### src/rtl/mcu_request_arbiter_if.sv
// Request-source and memory-controller signals of the MCU request arbiter.
// Sources and the request FIFO sit on the master side; the arbiter is the slave.
`ifndef MCU_REQUEST_SIZE
`define MCU_REQUEST_SIZE 32
`endif
`ifndef MCU_VPMASK_LEN
`define MCU_VPMASK_LEN 8
`endif

interface mcu_request_arbiter_if #(
    parameter int REQUESTERS = 4,
    parameter int REQ_WIDTH  = `MCU_REQUEST_SIZE
);
    localparam int IDW = (REQUESTERS > 1) ? $clog2(REQUESTERS) : 1;

    logic [REQUESTERS-1:0]           iReqValid;
    logic [REQUESTERS*REQ_WIDTH-1:0] iReqData;
    logic [REQUESTERS-1:0]           oReqAck;
    logic [REQ_WIDTH-1:0]            oRequest;
    logic [IDW-1:0]                  oGrantId;
    logic                            iFifoFull;
    logic                            iFifoEmpty;

    modport master (
        output iReqValid, iReqData, iFifoFull, iFifoEmpty,
        input  oReqAck, oRequest, oGrantId
    );

    modport slave (
        input  iReqValid, iReqData, iFifoFull, iFifoEmpty,
        output oReqAck, oRequest, oGrantId
    );
endinterface

### src/rtl/mcu_request_arbiter.sv
// Round-robin arbiter sharing the memory controller request port.
// Each source owns a one-deep slot; zero-mask words are dropped and counted.
`ifndef MCU_REQUEST_SIZE
`define MCU_REQUEST_SIZE 32
`endif
`ifndef MCU_VPMASK_LEN
`define MCU_VPMASK_LEN 8
`endif

module mcu_request_arbiter #(
    parameter int REQUESTERS = 4,
    parameter int REQ_WIDTH  = `MCU_REQUEST_SIZE,
    parameter int MASK_LSB   = 0,
    parameter int MASK_WIDTH = `MCU_VPMASK_LEN
) (
    input  logic                    Clock,
    input  logic                    Reset,
    mcu_request_arbiter_if.slave    bus,
    output logic [REQUESTERS-1:0]   oPendingMask,
    output logic                    oBusy,
    output logic [7:0]              oDropCount
);
    localparam int IDW = (REQUESTERS > 1) ? $clog2(REQUESTERS) : 1;

    typedef enum logic {IDLE, GAP} state_t;

    state_t                               state;
    state_t                               stateNext;
    logic [REQUESTERS-1:0]                slotFull;
    logic [REQUESTERS-1:0][REQ_WIDTH-1:0] slotData;
    logic [REQUESTERS-1:0]                ackQ;
    logic [REQUESTERS-1:0]                take;
    logic [REQUESTERS-1:0]                keep;
    logic [REQUESTERS-1:0]                drop;
    logic [REQ_WIDTH-1:0]                 reqQ;
    logic [IDW-1:0]                       gidQ;
    logic [IDW-1:0]                       rr;
    logic [IDW-1:0]                       winner;
    logic                                 found;
    logic                                 issue;
    logic [8:0]                           dropSum;
    int                                   idx;

    // Ack-low qualifier stops a stale word being captured twice.
    always_comb begin
        take = '0;
        keep = '0;
        drop = '0;
        for (int i = 0; i < REQUESTERS; i++) begin
            take[i] = bus.iReqValid[i] & ~slotFull[i] & ~ackQ[i];
            keep[i] = take[i] &
                (|bus.iReqData[i*REQ_WIDTH+MASK_LSB +: MASK_WIDTH]);
            drop[i] = take[i] & ~keep[i];
        end
    end

    always_comb begin
        dropSum = {1'b0, oDropCount};
        for (int i = 0; i < REQUESTERS; i++) begin
            dropSum = dropSum + 9'(drop[i]);
        end
    end

    always_comb begin
        found  = 1'b0;
        winner = '0;
        idx    = 0;
        for (int k = 0; k < REQUESTERS; k++) begin
            idx = (int'(rr) + k) % REQUESTERS;
            if (!found && slotFull[idx[IDW-1:0]]) begin
                found  = 1'b1;
                winner = idx[IDW-1:0];
            end
        end
    end

    always_comb begin
        stateNext = state;
        issue     = 1'b0;
        unique case (state)
            IDLE: begin
                if (found && !bus.iFifoFull) begin
                    issue     = 1'b1;
                    stateNext = GAP;
                end
            end
            GAP: stateNext = IDLE;
        endcase
    end

    always_ff @(posedge Clock or negedge Reset) begin
        if (!Reset) begin
            state <= IDLE;
        end else begin
            state <= stateNext;
        end
    end

    always_ff @(posedge Clock or negedge Reset) begin
        if (!Reset) begin
            slotFull   <= '0;
            slotData   <= '0;
            ackQ       <= '0;
            reqQ       <= '0;
            gidQ       <= '0;
            rr         <= '0;
            oDropCount <= '0;
        end else begin
            ackQ       <= take;
            oDropCount <= (dropSum > 9'd255) ? 8'hFF : dropSum[7:0];
            reqQ       <= issue ? slotData[winner] : '0;
            if (issue) begin
                gidQ <= winner;
                rr   <= (winner == IDW'(REQUESTERS-1)) ?
                        '0 : winner + IDW'(1);
            end
            // A slot being issued is full, so it never captures this edge.
            for (int i = 0; i < REQUESTERS; i++) begin
                if (keep[i]) begin
                    slotFull[i] <= 1'b1;
                    slotData[i] <= bus.iReqData[i*REQ_WIDTH +: REQ_WIDTH];
                end else if (issue && winner == IDW'(i)) begin
                    slotFull[i] <= 1'b0;
                end
            end
        end
    end

    assign bus.oReqAck  = ackQ;
    assign bus.oRequest = reqQ;
    assign bus.oGrantId = gidQ;
    assign oPendingMask = slotFull;
    assign oBusy        = (|slotFull) | (state != IDLE) | ~bus.iFifoEmpty;

endmodule

### src/flat_wrapper.sv
// flat-port wrapper written by rule: the top's interface ports become plain ports
module mcu_request_arbiter_flat 
#(
    parameter int REQUESTERS = 4,
    parameter int REQ_WIDTH  = `MCU_REQUEST_SIZE,
    parameter int MASK_LSB   = 0,
    parameter int MASK_WIDTH = `MCU_VPMASK_LEN
)
  (Clock, Reset, oPendingMask, oBusy, oDropCount, bus_iReqValid, bus_iReqData, bus_iFifoFull, bus_iFifoEmpty, bus_oReqAck, bus_oRequest, bus_oGrantId);
  mcu_request_arbiter_if #(.REQUESTERS(REQUESTERS), .REQ_WIDTH(REQ_WIDTH)) bus_i ();
  input  logic Clock;
  input  logic Reset;
  output logic [REQUESTERS-1:0] oPendingMask;
  output logic oBusy;
  output logic [7:0] oDropCount;
  input wire logic [$bits(bus_i.iReqValid)-1:0] bus_iReqValid;
  input wire logic [$bits(bus_i.iReqData)-1:0] bus_iReqData;
  input wire logic [$bits(bus_i.iFifoFull)-1:0] bus_iFifoFull;
  input wire logic [$bits(bus_i.iFifoEmpty)-1:0] bus_iFifoEmpty;
  output wire logic [$bits(bus_i.oReqAck)-1:0] bus_oReqAck;
  output wire logic [$bits(bus_i.oRequest)-1:0] bus_oRequest;
  output wire logic [$bits(bus_i.oGrantId)-1:0] bus_oGrantId;
  assign bus_i.iReqValid = bus_iReqValid;
  assign bus_i.iReqData = bus_iReqData;
  assign bus_i.iFifoFull = bus_iFifoFull;
  assign bus_i.iFifoEmpty = bus_iFifoEmpty;
  assign bus_oReqAck = bus_i.oReqAck;
  assign bus_oRequest = bus_i.oRequest;
  assign bus_oGrantId = bus_i.oGrantId;
  mcu_request_arbiter #(.REQUESTERS(REQUESTERS), .REQ_WIDTH(REQ_WIDTH), .MASK_LSB(MASK_LSB), .MASK_WIDTH(MASK_WIDTH)) u_core (.Clock(Clock), .Reset(Reset), .bus(bus_i), .oPendingMask(oPendingMask), .oBusy(oBusy), .oDropCount(oDropCount));
endmodule
### config.mk
export PLATFORM = asap7
export DESIGN_NAME = mcu_request_arbiter_flat
export DESIGN_NICKNAME = d
export VERILOG_FILES = /design/src/rtl/mcu_request_arbiter_if.sv /design/src/rtl/mcu_request_arbiter.sv /design/src/flat_wrapper.sv
export SDC_FILE = /design/constraint.sdc
export NUM_CORES = 1
export LEC_CHECK = 0
export BUFFER_PORTS_ARGS = -buffer_cell BUFx4_ASAP7_75t_R
export CAP_MARGIN = 5
export CORE_AREA = 1.5 1.5 19.7 19.9
export CORNER = WC
export DETAILED_ROUTE_END_ITERATION = 8
export DIE_AREA = 0 0 21.2 21.4
export GPL_TIMING_DRIVEN = 0
export SKIP_LAST_GASP = 1
export SLEW_MARGIN = 25
export SYNTH_ARGS = -nofsm -noshare
export SYNTH_HDL_FRONTEND = slang
export SYNTH_SLANG_ARGS = --single-unit
### constraint.sdc
# times in ps, capacitances in fF
create_clock -name Clock -period 815 [get_ports Clock]
set_input_delay 40.75 -clock Clock [delete_from_list [all_inputs] [get_ports Clock]]
set_output_delay 40.75 -clock Clock [all_outputs]
set_load 1 [all_outputs]
# Word-level counts from Yosys, hierarchy flattened
# Index checks and enable logic that the tools add are counted.
op_classes:
  n_addsub: 8
  order_cmp: 6
  eq_ne: 3
  muxes: 32
  bitwise: 32
  n_reduce_logical: 22
op_table:
  columns: ["operator", "n"]
  rows:
  - ["32-bit binary-select mux with 2-bit select", 1]
  - ["32-bit 2-to-1 mux", 2]
  - ["8-bit OR reduction", 4]
  - ["9-bit by 1-bit adder with 9-bit output", 3]
  - ["1-bit 2-to-1 mux", 18]
  - ["1-bit AND", 16]
  - ["2-bit by 3-bit < comparator with 1-bit output (second input constant)", 5]
  - ["1-bit NOT", 14]
  - ["2-bit 2-to-1 mux", 5]
  - ["8-bit by 1-bit adder with 9-bit output", 1]
  - ["9-bit by 8-bit greater-than comparator with 1-bit output (second input constant)", 1]
  - ["1-bit binary-select mux with 2-bit select", 4]
  - ["1-bit logical AND", 8]
  - ["8-bit 2-to-1 mux", 1]
  - ["2-bit nonzero test", 4]
  - ["2-bit by 1-bit adder with 2-bit output (second input constant)", 2]
  - ["2-bit adder (second input constant)", 2]
  - ["2-bit == test (second input constant)", 2]
  - ["1-bit logical NOT", 4]
  - ["4-bit OR reduction", 1]
  - ["2-bit by 1-bit == test with 1-bit output (second input constant)", 1]
  - ["2-bit logical NOT", 1]
  - ["1-bit bitwise OR", 2]
  - ["1-bit case mux with 2 select lines", 1]
word_totals:
  ff_bits: 181
  in_bits: 136
  output_inout_bits: 51
  elab_cells: 117

# Logic depth before layout (Yosys ltp)
# Gate-level depths: netlist of run 1.
logic_depth:
  depth_word: 18
  ltp_mapped: 12
  depth_no_buf: 12

# Worst setup path after synthesis of run 1
# OpenSTA, ideal clock, no wires.
synth_timing:
  path_kind: "in2reg"
  startpoint: "input port bus_iReqData[37]"
  endpoint: "register u_core.oDropCount[2]"
  setup_ps: 38.7
  t_arrival_ps: 641.6
  required_time_ps: 776.3
  path_slack_ps: 134.7
  path_stages: 11
  n_path_buf: 0
  path_cell_list: "OR4x1 -> OR5x1 -> INVx1 -> NAND2x1 -> FAx1 -> FAx1 -> FAx1 -> INVx1 -> OR5x1 -> OR3x1 -> NAND2x1"
synth_via:
  elab_chain_cells: 9
synth_rtl:
  columns: ["element", "line_no", "text"]
  rows:
  - ["start, declared", "flat_wrapper.sv:17", "input wire logic [$bits(bus_i.iReqData)-1:0] bus_iReqData;"]
  - ["8-bit OR reduction (*)", "mcu_request_arbiter.sv:52", "(|bus.iReqData[i*REQ_WIDTH+MASK_LSB +: MASK_WIDTH]);"]
  - ["1-bit AND (*)", "mcu_request_arbiter.sv:51", "keep[i] = take[i] &"]
  - ["1-bit NOT (*)", "mcu_request_arbiter.sv:53", "drop[i] = take[i] & ~keep[i];"]
  - ["1-bit AND (*)", "mcu_request_arbiter.sv:53", null]
  - ["9-bit by 1-bit adder with 9-bit output (*) (3 in series)", "mcu_request_arbiter.sv:60", "dropSum = dropSum + 9'(drop[i]);"]
  - ["9-bit by 8-bit greater-than comparator with 1-bit output", "mcu_request_arbiter.sv:110", "oDropCount <= (dropSum > 9'd255) ? 8'hFF : dropSum[7:0];"]
  - ["8-bit 2-to-1 mux (*)", "mcu_request_arbiter.sv:110", null]
  - ["end signal, assigned", "mcu_request_arbiter.sv:110", null]
  - ["end, declared", "mcu_request_arbiter.sv:21", "output logic [7:0] oDropCount"]
# Every way passes the cells marked *; elsewhere a longest branch is shown, timed or not.
# A chain may end at the register's enable or synchronous reset.

# Worst setup path after layout of run 1
layout_timing:
  startpoint: "register u_core.slotFull[0], in the netlist u_core.oPendingMask[0]"
  endpoint: "register u_core.oDropCount[2]"
layout_via:
  elab_chain_cells: 12
layout_rtl:
  columns: ["element", "line_no", "text"]
  rows:
  - ["start, declared", "mcu_request_arbiter.sv:29", "logic [REQUESTERS-1:0] slotFull;"]
  - ["start signal, assigned", "mcu_request_arbiter.sv:101", "slotFull <= '0;"]
  - ["start signal, assigned by index", "mcu_request_arbiter.sv:120", "slotFull[i] <= 1'b1;"]
  - ["start signal, assigned by index", "mcu_request_arbiter.sv:123", "slotFull[i] <= 1'b0;"]
  - ["1-bit NOT (*)", "mcu_request_arbiter.sv:50", "take[i] = bus.iReqValid[i] & ~slotFull[i] & ~ackQ[i];"]
  - ["1-bit AND (*) (2 in series)", "mcu_request_arbiter.sv:50", null]
  - ["named net u_core.take[0]", "mcu_request_arbiter.sv:32", "logic [REQUESTERS-1:0] take;"]
  - ["1-bit AND", "mcu_request_arbiter.sv:51", null]
  - ["1-bit NOT", "mcu_request_arbiter.sv:53", null]
  - ["1-bit AND (*)", "mcu_request_arbiter.sv:53", null]
  - ["8-bit by 1-bit adder with 9-bit output (*)", "mcu_request_arbiter.sv:60", null]
  - ["9-bit by 1-bit adder with 9-bit output (*) (3 in series)", "mcu_request_arbiter.sv:60", null]
  - ["9-bit by 8-bit greater-than comparator with 1-bit output", "mcu_request_arbiter.sv:110", null]
  - ["8-bit 2-to-1 mux (*)", "mcu_request_arbiter.sv:110", null]
# The timed path passes the listed nets; every way through them passes the cells marked *.

==> flow_summary.toml, run 1 <==
[outcome]
outcome = "completed"

[critical_path]
cp_num_buf_inv = 2
startpoint = "u_core.oPendingMask[0]"
crit_slowest_cell = "DFFASRHQNx1"
worstReg2RegEnd = "u_core.oDropCount[2]"
worstRegToRegCells = 10
critPathKind = "flop to flop"
cpPeakStageDelay_ps = 130
r2r-start = "u_core.oPendingMask[0]"
critPathRequiredTime_ps = 907
cp-start-kind = "flop"
crit_path_frequent_cell = "FAx1"
critPathMaxFanout = 6
cp.arrival_ps = 821
r2r_setup_slack_ps = 86
crit_path_end_kind = "flop"
cp_cell_sequence = "AND3x1, BUFx2, NAND2x1, FAx1, FAx1, FAx1, INVx1, OR5x1, OR3x1, NAND2x1"
crit_family = "simple AND/OR/NAND/NOR gates"
path_depth = 10

[timing]
slew_headroom_pct = 44.25
rsz0062_at_grt = "false"
min_period_ps = 729.0
setup_viol = 0
clock_skew_ps = 8.845
tightest_slew_ps = 178.4
maxSlewViolCount = 0
fmax_mhz = 1372
min_period_over_period_pct = 89.44
final.setup.tns_ps = 0
hold_violations = 0

[drt]
drtAntennaViolNets = 0
drc = 0
vias_per_cell = 6.286
route.vias.total = 10560
dr.pass1.iters = 3
wl_per_cell_um = 2.152
drt_iter0_drc = 201
totalWireLength_mm = 3.616

[clock_network]
cts_tree = "done"
cts_setup_buffers = 0
holdBufCountCts = 267
cts_root_buf = "BUFx4"
cts-buffers-inserted = 17
cts_sinks = 181
cts.repair.resized = 0
cts_max_path_buffers = 2
clk_latency_ps = 128
ctsHtreeMaxLevel = 4
clk_pin_slew_ps = 25

[yosys]
syn_area_per_cell_um2 = 0.1536
ys_types = 37
synthArstFlopShare_pct = 100.0
ys_warn_count = 1
yosysSeqAreaShare_pct = 53.74
syn_area_um2 = 127.7
ys_dominant_reg_cell = "DFFASRHQNx1"
ys_seq_elements = 181
syn_inst = 831

[finish]
num-fill-cells = 1763
final_common_cell = "BUFx2"
layout.nets = 1673
antenna_cells = 0
drive_gt1_share_pct = 44.11
syn_to_final_growth_pct = 47.40
mostFrequentLayoutCells = "347 x BUFx2, 186 x BUFx4, 181 x DFFASRHQNx1, 181 x TIEHIx1, 126 x AO21x1"

[pwr]
p_leak_nw = 1942
ir_drop_mv = 1.776
power_density_mw_per_mm2 = 6129
finalPower_w = 0.001154

[floorplanning]
die_height_um = 21.40
start_util_pct = 38.90
die_w_um = 21.20
ios = 187
die_area_um2 = 453.7
core_area_um2 = 328.2
rows = 67

[hold_path]
min_path_type = "input pin to asynchronous set/reset pin"

[flow_run]
drv_cap = 0

[placement]
dp_hpwl_mm = 2.514
gp_congestion = 0.5515
io_buffers = 186

[grt]
gr-usage-all-layers_pct = 9.532
grt_pass1_wl_mm = 5.413
overflow = 0
grt_pass1_vias = 9901
grt_max_degree = 58
[cells in the mapped netlist (2+ instances only)]
| cell | instances | area share, % |
|---|---|---|
| AND2x2 | 40 | 2.7 |
| AND3x1 | 8 | 0.55 |
| AO21x1 | 126 | 8.6 |
| AO22x1 | 5 | 0.51 |
| AO32x1 | 33 | 3.0 |
| AOI21x1 | 2 | 0.18 |
| AOI22x1 | 34 | 3.9 |
| BUFx12f | 2 | 0.41 |
| BUFx2 | 31 | 1.8 |
| BUFx3 | 46 | 3.2 |
| BUFx4f | 2 | 0.18 |
| BUFx6f | 9 | 1.0 |
| DFFASRHQNx1 | 181 | 54 |
| FAx1 | 3 | 0.48 |
| INVx1 | 64 | 2.2 |
| INVx3 | 2 | 0.11 |
| NAND2x1 | 78 | 5.3 |
| NOR2x1 | 124 | 8.5 |
| OA21x2 | 5 | 0.40 |
| OAI21x1 | 3 | 0.27 |
| OR3x1 | 7 | 0.48 |
| OR4x1 | 6 | 0.48 |
| OR5x1 | 5 | 0.46 |
| XNOR2x2 | 2 | 0.25 |
[routing by layer]
| metal | vias up | routed length (um) | GRT usage [%] |
|---|---|---|---|
| M6 | 0 | 0 | 0 |
| M4 | 133 | 331 | 2.705 |
| M7 | - | 0 | 0 |
| M2 | 5838 | 1388 | 21.84 |
| M1 | 3934 | - | - |
| M3 | 654 | 1739 | 19.15 |
| M5 | 2 | 156 | 2.931 |
[logic make-up (layout without fill, tap and decap cells)]
| group | Yosys count | count (layout) | share of synthesized area [%] |
|---|---|---|---|
| simple gates | 272 | 272 | 18.89 |
| compound gates | 213 | 213 | 17.48 |
| flops | 181 | 181 | 53.74 |
| buf+inv | 157 | 692 | 8.896 |
| fa+ha+maj | 4 | 4 | 0.5824 |
| xor+xnor | 3 | 3 | 0.3768 |
| other cells | 1 | 181 | 0.03426 |
[registers in the layout, summed over array words and instances, names as in the netlist]
register             flops
u_core.bus.oReqAck       4
u_core.oPendingMask      4
u_core.oDropCount        8
u_core.state             1
u_core.bus.oRequest     32
u_core.bus.oGrantId      2
u_core.slotData        128
u_core.rr                2
[area by class of cell]
type | instances | area [um^2] | share of cell area, %
Sequential cell | 181 | 68.61 | 36.46
Multi-Input combinational cell | 492 | 47.66 | 25.33
Timing Repair Buffer | 504 | 43.39 | 23.06
Buffer | 90 | 8.354 | 4.439
Tie cell | 181 | 7.917 | 4.207
Clock buffer | 26 | 4.957 | 2.634
Tap cell | 134 | 3.907 | 2.076
Inverter | 67 | 3.003 | 1.596
Clock inverter | 5 | 0.3937 | 0.2092
[worst reg2reg max path, stage delays in order, from the launching register on]
cell         delay [ps]
DFFASRHQNx1         130
AND3x1               39
BUFx2                41
NAND2x1              33
FAx1                 95
FAx1                 71
FAx1                 72
INVx1                24
OR5x1                77
OR3x1                77
NAND2x1              34
[where the power goes]
group,leakage (nW),total [W],internal [W],switching (W)
Clock,107,0.000174,0.0000995,0.0000747
Combinational,1420,0.000585,0.000307,0.000277
Sequential,416,0.000394,0.000326,0.0000676
[stage by stage]
stage	std cells	util, %	worst slack [ps]	hold slack, ps	cell area, um^2
3_3_place_gp	1331	48.27	43.25	89.07	158.4
3_5_place_dp	1334	48.71	37.64	43.00	159.9
5_1_grt	1680	57.34	51.27	0.1077	188.2
4_1_cts	1632	56.27	79.25	0.2560	184.7
6_report	1680	57.34	86.02	8.056	188.2
2_1_floorplan	1011	-	134.7	12.50	135.6
[how the worst max path moves through the flow]
| stage | end |
|---|---|
| final | u_core.oDropCount[2] |
| after global routing | u_core.oDropCount[4] |
| after CTS | u_core.oDropCount[2] |
| after detailed placement | u_core.oDropCount[2] |
| after global placement | u_core.oDropCount[4] |
| after floorplan | u_core.oDropCount[2] |
Power figures use the tool's default switching activity.
==> run 2: changes to the inputs <==
--- a/config.mk
+++ b/config.mk
@@ -7,13 +7,15 @@
 export LEC_CHECK = 0
 export BUFFER_PORTS_ARGS = -buffer_cell BUFx4_ASAP7_75t_R
 export CAP_MARGIN = 5
-export CORE_AREA = 1.5 1.5 19.7 19.9
+export CORE_AREA = 2.5 2.5 20.7 20.9
 export CORNER = WC
+export CTS_BUF_LIST = BUFx4_ASAP7_75t_R BUFx8_ASAP7_75t_R BUFx16f_ASAP7_75t_R
 export DETAILED_ROUTE_END_ITERATION = 8
-export DIE_AREA = 0 0 21.2 21.4
+export DIE_AREA = 0 0 23.2 23.4
 export GPL_TIMING_DRIVEN = 0
 export SKIP_LAST_GASP = 1
 export SLEW_MARGIN = 25
 export SYNTH_ARGS = -nofsm -noshare
 export SYNTH_HDL_FRONTEND = slang
 export SYNTH_SLANG_ARGS = --single-unit
+export TNS_END_PERCENT = 30
==> run 2 against run 1 <==
Net effect:
- sequential share of layout area decreased by 2.8 points
- power rose by 12%
- count of clock-buffer cells in the layout fell by 3
- register-to-register slack lost 34 ps
- utilization grew 4.8 points
- clock skew rose by 2.9 ps
- critical path depth rose by 1
- wire length is 9.8% higher
- combinational power increased by 16%
- die area is 20% higher
- sequential power barely moved
==> flow_summary.toml, run 2 (synthesized netlist as in run 1, its figures left out) <==
[placement]
io_buffers = 186
gp_congestion = 0.5544
placedCellCount = 1333
dp_hpwl_mm = 2.715

[finish]
top_register = "u_core.slotData"
final_common_cell = "BUFx2"
mostFrequentLayoutCells = "549 x BUFx2, 189 x BUFx4, 181 x DFFASRHQNx1, 181 x TIEHIx1, 126 x AO21x1"
syn_to_final_growth_pct = 59.80
layout.nets = 1876
largest_reg_flops = 128
num-fill-cells = 1824
antenna_cells = 0
fin_cells = 1883
regArea_um2 = 68.61
multiInputGateArea_um2 = 47.66
drive_gt1_share_pct = 50.60

[drt]
wl_per_cell_um = 2.108
drt_iter0_drc = 214
route.vias.total = 11310
drtAntennaViolNets = 0
totalWireLength_mm = 3.970
dr.pass1.iters = 4
drc = 0
vias_per_cell = 6.007

[grt]
overflow = 0
grt_max_degree = 75
gr-usage-all-layers_pct = 8.316
grt_pass1_vias = 10010
grt_pass1_wl_mm = 5.621

[clock_network]
ctsHtreeMaxLevel = 4
cts_tree = "done"
cts-buffers-inserted = 17
clk_latency_ps = 162
cts_sinks = 181
cts_root_buf = "BUFx4"
clk_pin_slew_ps = 23
cts_max_path_buffers = 2

[timing]
fin_hold_ws_ps = 4.916
fmax_mhz = 1311
tightest_slew_ps = 169.8
min_period_over_period_pct = 93.61
maxSlewViolCount = 0
slew_headroom_pct = 46.95
final.setup.tns_ps = 0
min_period_ps = 762.9
hold_violations = 0
clock_skew_ps = 11.73
rsz0062_at_grt = "false"
setup_viol = 0

[floorplanning]
die_height_um = 23.40
core_area_um2 = 328.2
start_util_pct = 38.90
die_w_um = 23.20
die_area_um2 = 542.9
rows = 67
ios = 187

[pwr]
ir_drop_mv = 2.321
p_leak_nw = 2179
power_density_mw_per_mm2 = 6313

[critical_path]
cp.arrival_ps = 885
worstReg2RegEnd = "u_core.oDropCount[5]"
cp_num_buf_inv = 3
r2r_setup_slack_ps = 52
critPathKind = "flop to flop"
cp-start-kind = "flop"
critPathMaxFanout = 6
crit_family = "simple AND/OR/NAND/NOR gates"
worstRegToRegCells = 11
cpPeakStageDelay_ps = 130
crit_path_frequent_cell = "FAx1"
cp_cell_sequence = "AND3x1, BUFx2, BUFx2, NAND2x1, FAx1, FAx1, FAx1, INVx1, OR5x1, OR3x1, NAND2x1"
crit_path_end_kind = "flop"
critPathRequiredTime_ps = 937
r2r-start = "u_core.oPendingMask[0]"
crit_slowest_cell = "DFFASRHQNx1"

[hold_path]
holdPathEnd = "u_core.slotData[21]"
hold_path.startpoint = "bus_iReqData[21]"
holdPathStages = 5
min_path_type = "input pin to flop"

[outcome]
outcome = "completed"

[flow_run]
drv_cap = 0
-- run 2: stage by stage --
| stage | utilization (%) | power, W | cell area, um^2 | setup WS (ps) |
|---|---|---|---|---|
| floorplan | - | 0.0008398 | 135.6 | 134.7 |
| global placement | 48.27 | 0.0009592 | 158.4 | 42.64 |
| detailed placement | 48.58 | 0.0009623 | 159.4 | 36.61 |
| CTS | 56.72 | 0.001248 | 186.2 | 72.87 |
| global route | 62.16 | 0.001338 | 204.0 | 17.53 |
| finish | 62.16 | 0.001288 | 204.0 | 52.06 |
-- run 2: worst register-to-register path, stage by stage (launching register included) --
cell	delay (ps)
DFFASRHQNx1	130
AND3x1	40
BUFx2	28
BUFx2	38
NAND2x1	32
FAx1	97
FAx1	71
FAx1	73
INVx1	24
OR5x1	79
OR3x1	79
NAND2x1	34
-- run 2: timing repair --
item                      in CTS  in global routing
hold endpoints to repair     321                133
setup buffers                  0                  0
hold buffers                 274                245
-- run 2: worst max path at each step --
stage                     cells past startpoint                    from                   end
after floorplan                              11        bus_iReqData[37]  u_core.oDropCount[2]
after global placement                       12         bus_iReqData[3]  u_core.oDropCount[2]
after detailed placement                     12         bus_iReqData[3]  u_core.oDropCount[5]
after CTS                                    10  u_core.oPendingMask[0]  u_core.oDropCount[2]
after global routing                         11  u_core.oPendingMask[0]  u_core.oDropCount[5]
final                                        11  u_core.oPendingMask[0]  u_core.oDropCount[5]
-- run 2: report_power, final --
group	internal, W	leakage (nW)	total (W)	switching [W]
clock network	0.000130	139	0.000214	0.0000833
registers	0.000327	416	0.000395	0.0000684
logic	0.000376	1620	0.000679	0.000301
total	0.000833	2180	0.00129	0.000453
-- run 2: area by class of cell --
cell class,count,area share (%)
Sequential cell,181,33.63
Timing Repair Buffer,707,28.38
Multi-Input combinational cell,492,23.36
Buffer,90,4.095
Tie cell,181,3.880
Clock buffer,23,2.973
Tap cell,134,1.915
Inverter,67,1.472
Clock inverter,8,0.3001
-- run 2: routing by layer --
metal / GRT usage [%] / wire length, um / up-vias
M6: 0 / 0 / 0
M5: 3.218 / 210 / 0
M4: 3.446 / 395 / 127
M7: 0 / 0 / -
M1: - / - / 4340
M3: 16.17 / 1927 / 652
M2: 17.97 / 1436 / 6192
